### src/rtl/lab4_net_terminal_adapter.sv
// Terminal-side network adapter for the lab4 ring: stamps src/opaque onto
// injected messages and filters/delivers ejected ones, each through its own 2-deep FIFO.

package lab4_net_pkg;
    localparam int unsigned OPAQUE_NBITS = 8;
    localparam int unsigned ID_NBITS     = 2;

    typedef struct packed {
        logic [OPAQUE_NBITS-1:0] opaque;
        logic [ID_NBITS-1:0]     src;
        logic [ID_NBITS-1:0]     dest;
    } net_hdr_t;
endpackage

// Two-entry val/rdy FIFO; enq_rdy is forced low while reset is asserted.
module lab4_net_fifo2 #(
    parameter int unsigned p_nbits = 8
) (
    input  logic               clk,
    input  logic               reset,
    input  logic               enq_val,
    output logic               enq_rdy,
    input  logic [p_nbits-1:0] enq_data,
    output logic               deq_val,
    input  logic               deq_rdy,
    output logic [p_nbits-1:0] deq_data
);
    logic [p_nbits-1:0] mem [2];
    logic               wr_ptr;
    logic               rd_ptr;
    logic [1:0]         count;
    logic               do_enq;
    logic               do_deq;

    assign enq_rdy  = reset && (count != 2'd2);
    assign deq_val  = (count != 2'd0);
    assign deq_data = mem[rd_ptr];
    assign do_enq   = enq_val && enq_rdy;
    assign do_deq   = deq_val && deq_rdy;

    always_ff @(posedge clk) begin
        if (!reset) begin
            wr_ptr <= 1'b0;
            rd_ptr <= 1'b0;
            count  <= 2'd0;
        end else begin
            if (do_enq) wr_ptr <= ~wr_ptr;
            if (do_deq) rd_ptr <= ~rd_ptr;
            if (do_enq && !do_deq)
                count <= count + 2'd1;
            else if (!do_enq && do_deq)
                count <= count - 2'd1;
        end
    end

    // Storage needs no reset: count gates visibility of every entry.
    always_ff @(posedge clk) begin
        if (do_enq) mem[wr_ptr] <= enq_data;
    end
endmodule

module lab4_net_terminal_adapter
    import lab4_net_pkg::*;
#(
    parameter int unsigned p_payload_nbits = 32,
    parameter int unsigned p_opaque_nbits  = 8
) (
    input  logic                       clk,
    input  logic                       reset,
    input  logic [1:0]                 terminal_id,

    input  logic [1:0]                 term_in_dest,
    input  logic [p_payload_nbits-1:0] term_in_payload,
    input  logic                       term_in_val,
    output logic                       term_in_rdy,

    output net_hdr_t                   net_out_msg_hdr,
    output logic [p_payload_nbits-1:0] net_out_msg_payload,
    output logic                       net_out_val,
    input  logic                       net_out_rdy,

    input  net_hdr_t                   net_in_msg_hdr,
    input  logic [p_payload_nbits-1:0] net_in_msg_payload,
    input  logic                       net_in_val,
    output logic                       net_in_rdy,

    output logic [1:0]                 term_out_src,
    output logic [p_opaque_nbits-1:0]  term_out_opaque,
    output logic [p_payload_nbits-1:0] term_out_payload,
    output logic                       term_out_val,
    input  logic                       term_out_rdy,

    output logic                       misroute_err,
    output logic [15:0]                inject_count,
    output logic [15:0]                eject_count
);
    localparam int unsigned HDR_NBITS = $bits(net_hdr_t);
    localparam int unsigned INJ_NBITS = HDR_NBITS + p_payload_nbits;
    localparam int unsigned EJ_NBITS  = ID_NBITS + OPAQUE_NBITS + p_payload_nbits;

    logic [p_opaque_nbits-1:0] opaque_ctr;
    net_hdr_t                  inj_hdr;
    logic [INJ_NBITS-1:0]      inj_deq_data;
    logic [EJ_NBITS-1:0]       ej_enq_data;
    logic [EJ_NBITS-1:0]       ej_deq_data;
    logic [OPAQUE_NBITS-1:0]   ej_opaque;
    logic                      dest_ok;
    logic                      inj_fire;
    logic                      net_in_fire;
    logic                      ej_fire;

    assign inj_hdr = '{opaque: OPAQUE_NBITS'(opaque_ctr),
                       src:    terminal_id,
                       dest:   term_in_dest};

    lab4_net_fifo2 #(.p_nbits(INJ_NBITS)) u_inj_q (
        .clk      (clk),
        .reset    (reset),
        .enq_val  (term_in_val),
        .enq_rdy  (term_in_rdy),
        .enq_data ({inj_hdr, term_in_payload}),
        .deq_val  (net_out_val),
        .deq_rdy  (net_out_rdy),
        .deq_data (inj_deq_data)
    );

    assign {net_out_msg_hdr, net_out_msg_payload} = inj_deq_data;

    // Misrouted messages are still handshaken so the ring never wedges on them.
    assign dest_ok     = (net_in_msg_hdr.dest == terminal_id);
    assign ej_enq_data = {net_in_msg_hdr.src, net_in_msg_hdr.opaque, net_in_msg_payload};

    lab4_net_fifo2 #(.p_nbits(EJ_NBITS)) u_ej_q (
        .clk      (clk),
        .reset    (reset),
        .enq_val  (net_in_val && dest_ok),
        .enq_rdy  (net_in_rdy),
        .enq_data (ej_enq_data),
        .deq_val  (term_out_val),
        .deq_rdy  (term_out_rdy),
        .deq_data (ej_deq_data)
    );

    assign {term_out_src, ej_opaque, term_out_payload} = ej_deq_data;
    assign term_out_opaque = p_opaque_nbits'(ej_opaque);

    assign inj_fire    = term_in_val && term_in_rdy;
    assign net_in_fire = net_in_val && net_in_rdy;
    assign ej_fire     = term_out_val && term_out_rdy;

    // Opaque tag generator, transfer counters and sticky misroute flag.
    always_ff @(posedge clk) begin
        if (!reset) begin
            opaque_ctr   <= '0;
            inject_count <= 16'd0;
            eject_count  <= 16'd0;
            misroute_err <= 1'b0;
        end else begin
            if (inj_fire) begin
                opaque_ctr   <= opaque_ctr + p_opaque_nbits'(1);
                inject_count <= inject_count + 16'd1;
            end
            if (ej_fire)
                eject_count <= eject_count + 16'd1;
            if (net_in_fire && !dest_ok)
                misroute_err <= 1'b1;
        end
    end
endmodule
### config.mk
export PLATFORM = asap7
export DESIGN_NAME = lab4_net_terminal_adapter
export DESIGN_NICKNAME = d
export VERILOG_FILES = /design/src/rtl/lab4_net_terminal_adapter.sv
export SDC_FILE = /design/constraint.sdc
export NUM_CORES = 1
export LEC_CHECK = 0
export ABC_AREA = 1
export BUFFER_PORTS_ARGS = -buffer_cell BUFx2_ASAP7_75t_R
export CAP_MARGIN = 15
export CORE_MARGIN = 0.75
export CORE_UTILIZATION = 53
export CORNER = TC
export CTS_BUF_LIST = BUFx8_ASAP7_75t_R
export DETAILED_ROUTE_END_ITERATION = 12
export PLACE_DENSITY = 0.82
export SYNTH_ARGS = -nofsm -noshare
export SYNTH_HDL_FRONTEND = slang
export SYNTH_HIERARCHICAL = 1
export SYNTH_MINIMUM_KEEP_SIZE = 0
export SYNTH_SLANG_ARGS = --single-unit
export TNS_END_PERCENT = 10
### constraint.sdc
# times in ps, capacitances in fF
create_clock -name clk -period 240 [get_ports clk]
set_input_delay 12 -clock clk [delete_from_list [all_inputs] [get_ports clk]]
set_output_delay 12 -clock clk [all_outputs]
set_load 5 [all_outputs]
==> results.md, run 1 <==
- Synth area leader: DFFHQNx1
- First-pass GRT wire length: approximately 5000 um
- M2 wire length: ~1200 um
- Via density: about 6.3
- Synth top cells by count: NOR2x1 (299), DFFHQNx1 (223), AO21x1 (197)
- Post-synth ARST share: 0
- Gr usage total: 0.113
- Clk root buf: BUFx8
- Setup-failing EPs final: between 150 and 200
- Critical path class: flop to output port
- DR iter-0 viols: ~210
- Total grt overflow: 0
- Die width: between 15 and 20 um
- Post-Synthesis Cells: 1179
- Final Cycle Share: 1.19
- Crit Path Max Fanout: 14
- Final Wtd Congestion: between 0.5 and 0.6
- Area Growth Syn to Fin: 31.5%
- Register bit total from synthesis: around 220
- Share of cells above drive strength 1: 0.440
- Internal: about 3.1 mW
- Clock Sinks: ~220
- Clock share of power: 0.187
- Min-Delay Path Class: input pin to flop
- CP Data Required Time: 228 ps
- Routed len/inst: approximately 1.8 um
- CP Launch Type: flop
- Die Y: between 15 and 20 um
- CTS max path bufs: 3
- Core area: 282 um^2
- IO Pins: between 200 and 250
- HPWL after DPL: 1880 um
- Failing checks: setup timing
- Antenna viol nets, final: 0
- Worst setup EP type: output port
- Final number of hold-violating endpoints: 0
- Vias: approximately 11000
- Diodes inserted: 0
- Max Slew Vio Count: 0
- Largest net degree at the start of global routing: 67
- RSZ-0062 raised after global routing: yes
- Fin crit period: 286 ps
- Fmax: around 3500 MHz
- Post-Syn Nets: roughly 1300
- DRC viols: 0
- Clock-pin slew on the worst setup and hold paths: 16 ps
- FF-to-FF setup slack: -10 ps
- Clock latency on the worst-skew pair: 83 ps
- Top cell type's share of synthesized area: 0.431
- H-tree Lvls: 1
- Worst-margin pin slew: between 100 and 150 ps
- Number of core rows: just over 60
- Num CTS Buffers: 27
- Layout Nets: roughly 1800
- Hold Startpoint: net_in_msg_payload[8]
- Relative max-transition margin: 0.603
- Die footprint: roughly 340 um^2
- Starting Density: 0.535
- Ys flop type: DFFHQNx1
- DR WL M4: between 200 and 300 um
- Max-cap viol count: 0
- NetSw: 1.60 mW
- Cell Pwr Density: 23600 nW/um^2
- Synth Cell Area: 151 um^2
- Final WS setup: -45.8 ps
- Critical Path AT: ~270 ps
- Average cell area after synthesis: ~0.13 um^2
- M3 WL: 1640 um
- Part of the power in registers: 0.414
- Comb pwr share: 0.399
- Vias in the first global route: between 10000 and 15000
- Fill count: about 1200
- Yosys warning total: 34
- CTS tree: built
- Switching share of power: 0.341
- Static Leak: ~180 nW
- Peak VDD IR: about 0.011 V
- Setup WS pre-CTS: -11.5 ps
- Drt first pass iters: 4
- Sequential share of the synthesized area: 0.431
- Unique masters post-synth: 34
- Outcome: complete, but fails checks
- Setup TNS: -3304 ps
- Port bufs: about 210
- Total routed wirelength: 3250 um
- Synth area leaders: DFFHQNx1 (43%), NOR2x1 (17%), AO21x1 (11%)
- FF-to-FF Start: u_inj_q/count[1]$_SDFFE_PN0P_
- Most frequent cell after synthesis: NOR2x1
- Skew final: a little over 6 ps
-- power by group through the flow --
stage          Sequential (mW)  Combinational [mW]  Clock (mW)
3_5_place_dp              1.95                1.63           0
3_3_place_gp              1.95                1.61           0
6_report                  1.94                1.87       0.877
4_1_cts                   1.92                1.82       0.882
2_1_floorplan             1.94                1.29           0
5_1_grt                   1.96                1.94       0.916
-- worst max-delay path: stages (launching register included) --
cell      delay, ps
DFFHQNx3         72
BUFx12f          28
BUFx12f          24
NOR2x1           13
AO21x1           21
BUFx3            25
-- cell type report --
type                       count  area (um^2)  share of cell area
inverter                     148         6.84              0.0344
multi-input combinational    746         73.0               0.368
timing repair buffer         518         43.2               0.217
clock buffer                  33         5.77              0.0291
clock inverter                16         1.06             0.00536
tap                          124         3.62              0.0182
sequential                   223         65.1               0.328
-- state kept, by name, summed over array words and instances, names as in the netlist, named ones only --
register        flops
u_inj_q/mem        88
u_ej_q/mem         84
eject_count        16
inject_count       16
opaque_ctr          8
u_ej_q/count        2
u_inj_q/count       2
misroute_err        1
u_ej_q/rd_ptr       1
u_ej_q/wr_ptr       1
u_inj_q/rd_ptr      1
u_inj_q/wr_ptr      1
-- final timing paths --
kind                                  endpoint  cells after the start
setup reg to reg  u_inj_q/mem[0][24]$_DFFE_PP_                      7
hold / removal      u_ej_q/mem[1][8]$_DFFE_PP_                      5
setup / recovery       net_out_msg_payload[11]                      5
hold reg to reg     opaque_ctr[5]$_SDFFE_PN0P_                      1
-- layout by cell type (no fill, tap or decap), types with 2 or more instances in the layout --
cell type	Yosys	layout
AND2x2	18	16
AND2x4	5	7
AND3x1	12	12
AO21x1	197	197
AO21x2	68	68
AOI211x1	3	3
AOI21x1	17	17
BUFx10	0	4
BUFx12f	8	5
BUFx16f	0	2
BUFx2	22	382
BUFx3	18	102
BUFx6f	12	21
BUFx8	0	33
DFFHQNx1	223	220
DFFHQNx2	0	2
INVx1	134	142
INVx2	10	15
INVx3	2	4
NAND2x1	29	24
NAND2x2	14	19
NAND3x1	8	8
NOR2x1	299	289
NOR2x2	21	31
NOR3x1	5	4
OA211x2	5	5
OA21x2	12	12
OAI21x1	23	23
OR3x1	3	3
XNOR2x2	2	2
XOR2x2	2	2
-- timing repair --
action,4_1_cts,5_1_grt
gates cloned,5,2
setup buffers,1,0
setup endpoints to repair,164,272
hold buffers,253,2
pin swaps,2,3
resized for setup,103,31
endpoints found under the hold margin,179,2
-- cell families (layout without fill, tap and decap cells) --
logic type | Yosys count | after routing | synth area share
simple gates | 416 | 416 | 0.264
flops | 223 | 223 | 0.431
buf+inv | 210 | 715 | 0.0931
xor+xnor | 4 | 4 | 0.00425
compound gates | 326 | 326 | 0.208
-- per-stage QoR --
| stage | power [mW] | utilization | cell area (um^2) | cells | hold slack, ps |
|---|---|---|---|---|---|
| finish | 4.68 | 0.704 | 199 | 1808 | 3.55 |
| global route | 4.81 | 0.704 | 199 | 1808 | 0.248 |
| CTS | 4.62 | 0.698 | 197 | 1804 | 0.0353 |
| detailed placement | 3.58 | 0.596 | 168 | 1496 | 38.5 |
| global placement | 3.57 | 0.596 | 168 | 1496 | 38.4 |
| floorplan | 3.23 | - | 151 | 1179 | 20.2 |
-- routing by layer --
metal  vias up  part of all wire  track usage
M7           -                 0            0
M6           0                 0            0
M5           0             0.039       0.0304
M4         158             0.089       0.0258
M3         667              0.51        0.241
M2        5906              0.37        0.249
M1        4679                 -            -
(Power assumes the default switching activity.)
==> run 2: changes to the inputs <==
- ABC_AREA: 1 -> not set
- CORE_UTILIZATION: 53 -> 52
- MAX_ROUTING_LAYER: not set -> M5
- PLACE_DENSITY: 0.82 -> 0.81
==> results.md, run 2 <==
- Outcome: complete, but fails checks
- Failing checks: setup timing
- Average cell area after synthesis: 0.127 um^2 (-0.58%)
- Largest register by flop count: u_inj_q/mem
- Setup TNS: -3696 ps (-391 ps)
- Largest registers: u_inj_q/mem: 88 flops, u_ej_q/mem: 84 flops
- Worst stage delay on the critical path: 76 ps (+3 ps)
- Relative max-transition margin: 0.724 (+0.121)
- Clock share of power: 0.234 (+0.047)
- Fmax: 3470 MHz (-0.78%)
- H-tree Lvls: 1 (unchanged)
- Via density: 6.55 (+3.8%)
- Yosys warning total: 34 (unchanged)
- Die Y: 18.4 um (about the same)
- Diodes inserted: 0 (unchanged)
- Final WS setup: -48.0 ps (-2.25 ps)
- Critical Path AT: 276 ps (+2 ps)
- Fin crit period: 288 ps (+2.25 ps)
- Final Cycle Share: 1.20 (+0.00936)
- Register bit total from synthesis: 223 (unchanged)
- Clock latency on the worst-skew pair: 83 ps (about the same)
- M2 wire length: 1250 um (+5.6%)
- HPWL after DPL: 1920 um (+1.9%)
- Clock-pin slew on the worst setup and hold paths: 16 ps (about the same)
- Hold Slack: 2.47 ps (-1.08 ps)
- RSZ-0062 raised after global routing: yes
- Static Leak: 199 nW (+9.7%)
- Unique masters post-synth: 31 (-8.8%)
- Total grt overflow: 0 (unchanged)
- Antenna viol nets, final: 0 (unchanged)
- Die footprint: 338 um^2 (about the same)
- Synth Cell Area: 148 um^2 (-1.9%)
- CTS tree: built
- Vias in the first global route: 11600 (+3.7%)
- Synth area leaders: DFFHQNx1 (44%), OA21x2 (13%), NAND2x1 (11%)
- Max FFs per register: 88 (unchanged)
- Number of core rows: 62 (unchanged)
- Max Slew Vio Count: 0 (unchanged)
- Worst setup EP type: output port
- Most frequent cell after synthesis: DFFHQNx1
- IO Pins: 209 (unchanged)
- Routed len/inst: 1.91 um (+6.2%)
- Peak VDD IR: 0.00889 V (-20%)
- Critical-path top delay cell: DFFHQNx3
- Clk root buf: BUFx8
- Most common cell after layout, fill and taps aside: BUFx2
- Vias: 11900 (+4.4%)
- Fill count: 1078 (-6.8%)
- Critical path class: flop to output port
- Top cell type's share of synthesized area: 0.439 (+0.00848)
- Comb pwr share: 0.355 (-0.044)
- Share of cells above drive strength 1: 0.512 (+0.0724)
- Layout Nets: 1761 (+0.63%)
- Gr usage total: 0.158 (+0.0452)
- Post-Synthesis Cells: 1163 (-1.4%)
- Synth area leader: DFFHQNx1
- CP Launch Type: flop
- Num CTS Buffers: 27 (unchanged)
- NetSw: 1.18 mW (-26%)
- Hold Crit Depth: 6 (+1)
- Setup-failing EPs final: 105 (-30%)
- Min-Delay Path Class: input pin to flop
- Most frequent CP cell: BUFx12f
- Part of the power in registers: 0.410 (-0.004)
- Ys flop type: DFFHQNx1
- Post-Syn Nets: 1249 (-1.3%)
- Final number of hold-violating endpoints: 0 (unchanged)
- Core area: 282 um^2 (unchanged)
- Max-cap viol count: 0 (unchanged)
- Setup WS pre-CTS: -21.4 ps (-9.86 ps)
- Post-synth ARST share: 0 (unchanged)
- Internal: 2.78 mW (-9.9%)
- DR iter-0 viols: 248 (+19%)
- Starting Density: 0.525 (-0.0103)
- DRC viols: 0 (unchanged)
- Synth top cells by count: DFFHQNx1 (223), NAND2x1 (194), OA21x2 (183)
- R2R depth: 5 (-2)
- Skew final: 6.09 ps (-0.00294 ps)
- DR WL M4: 286 um (-1.4%)
- Drt first pass iters: 4 (unchanged)
- Final Wtd Congestion: 0.578 (+5.1%)
- Total routed wirelength: 3470 um (+6.8%)
- CP Data Required Time: 228 ps (about the same)
- Port bufs: 208 (unchanged)
- CTS max path bufs: 3 (unchanged)
- Sequential share of the synthesized area: 0.439 (+0.00848)
- Area Growth Syn to Fin: 37.5%
- M3 WL: 1780 um (+8.8%)
- CP Cell Sequence: BUFx12f > BUFx12f > NAND2x1 > OA21x2 > BUFx6f
- Largest net degree at the start of global routing: 39 (-42%)
- Most frequent cells in the layout: BUFx2 (380), DFFHQNx1 (219), NAND2x1 (186)
- Worst-margin pin slew: 88.3 ps (-38.8 ps)
- Clock Sinks: 223 (unchanged)
- Crit Path Max Fanout: 14 (unchanged)
- Cell Pwr Density: 19400 nW/um^2 (-18%)
- Switching share of power: 0.298 (-0.0433)
- First-pass GRT wire length: 5480 um (+6.3%)
- Die width: 18.4 um (about the same)
## run 2: changes by cell type in the layout (fill, tap and decap cells not counted), moves of 12 or more
| cell | change |
|---|---|
| AND3x1 | +18 |
| NOR2x2 | -29 |
| AOI21x1 | -12 |
| BUFx4f | +12 |
| OA21x2 | +171 |
| BUFx3 | -53 |
| OR3x1 | +18 |
| AO21x2 | -49 |
| BUFx6f | +79 |
| AO21x1 | -118 |
| OR4x1 | +17 |
| NOR2x1 | -192 |
| OAI21x1 | -20 |
| NAND2x1 | +162 |
## run 2: worst max-delay path, delay by kind of cell (launching register included)
kind,cells,cell delay (ps)
AO/OA/AOI/OAI,1,27
buffers and inverters,3,72
AND/OR/NAND/NOR,1,13
flip-flops,1,76
## run 2: per-stage QoR
| stage | cells | instance area (um^2) | power (mW) | util |
|---|---|---|---|---|
| 4_1_cts | 1815 | 202 | 3.90 | 0.715 |
| 6_report | 1818 | 204 | 3.96 | 0.722 |
| 2_1_floorplan | 1163 | 148 | 2.51 | - |
| 3_5_place_dp | 1496 | 167 | 2.73 | 0.594 |
| 5_1_grt | 1818 | 204 | 4.06 | 0.722 |
| 3_3_place_gp | 1496 | 167 | 2.72 | 0.594 |
## run 2: kinds of logic (layout without fill, tap and decap cells)
group           after synthesis  after routing  share of synthesized area
xor+xnor                      9              9                    0.00994
compound gates              306            306                      0.211
flops                       223            223                      0.439
simple gates                414            414                      0.251
buf+inv                     211            742                     0.0890
## run 2: area by class of cell
cell class                 instances  area [um^2]  share of cell area
multi-input combinational        729         70.7               0.347
clock inverter                    11        0.612             0.00301
sequential                       223         65.1               0.320
tap                              124         3.62              0.0178
timing repair buffer             553         50.9               0.250
clock buffer                      37         6.47              0.0318
inverter                         141         6.18              0.0304
## run 2: worst paths after layout
| kind | slack (ps) | start | endpoint |
|---|---|---|---|
| worst max-delay path | -48 | flop | term_out_src[1] |
| worst min-delay path | 2 | term_in_payload[24] | u_inj_q/mem[0][24]$_DFFE_PP_ |
| worst max register to register | -5 | u_ej_q/count[1]$_SDFFE_PN0P_ | eject_count[12]$_SDFFE_PN0P_ |
| worst min register to register | 58 | opaque_ctr[5]$_SDFFE_PN0P_ | opaque_ctr[5]$_SDFFE_PN0P_ |
## run 2: power by group through the flow
stage / Sequential, mW / Clock, mW / Combinational, mW
finish: 1.62 / 0.927 / 1.41
global route: 1.63 / 0.968 / 1.45
CTS: 1.61 / 0.929 / 1.36
detailed placement: 1.65 / 0 / 1.09
global placement: 1.65 / 0 / 1.08
floorplan: 1.63 / 0 / 0.879
## run 2: timing repair
item / CTS / global route
hold endpoints to repair: 191 / 1
resized for setup: 268 / 38
endpoints found under the setup margin: 102 / 182
hold buffers: 261 / 1
pin swaps: 2 / 5
setup buffers: 4 / 1
cloned: 6 / 1
## run 2: per-layer routing
layer,part of all wire,track usage,vias to the layer above
M3,0.51,0.270,695
M6,0,-,0
M4,0.083,0.0250,167
M5,0.042,0.0319,0
M2,0.36,0.258,6267
M7,0,-,-
M1,-,-,4780
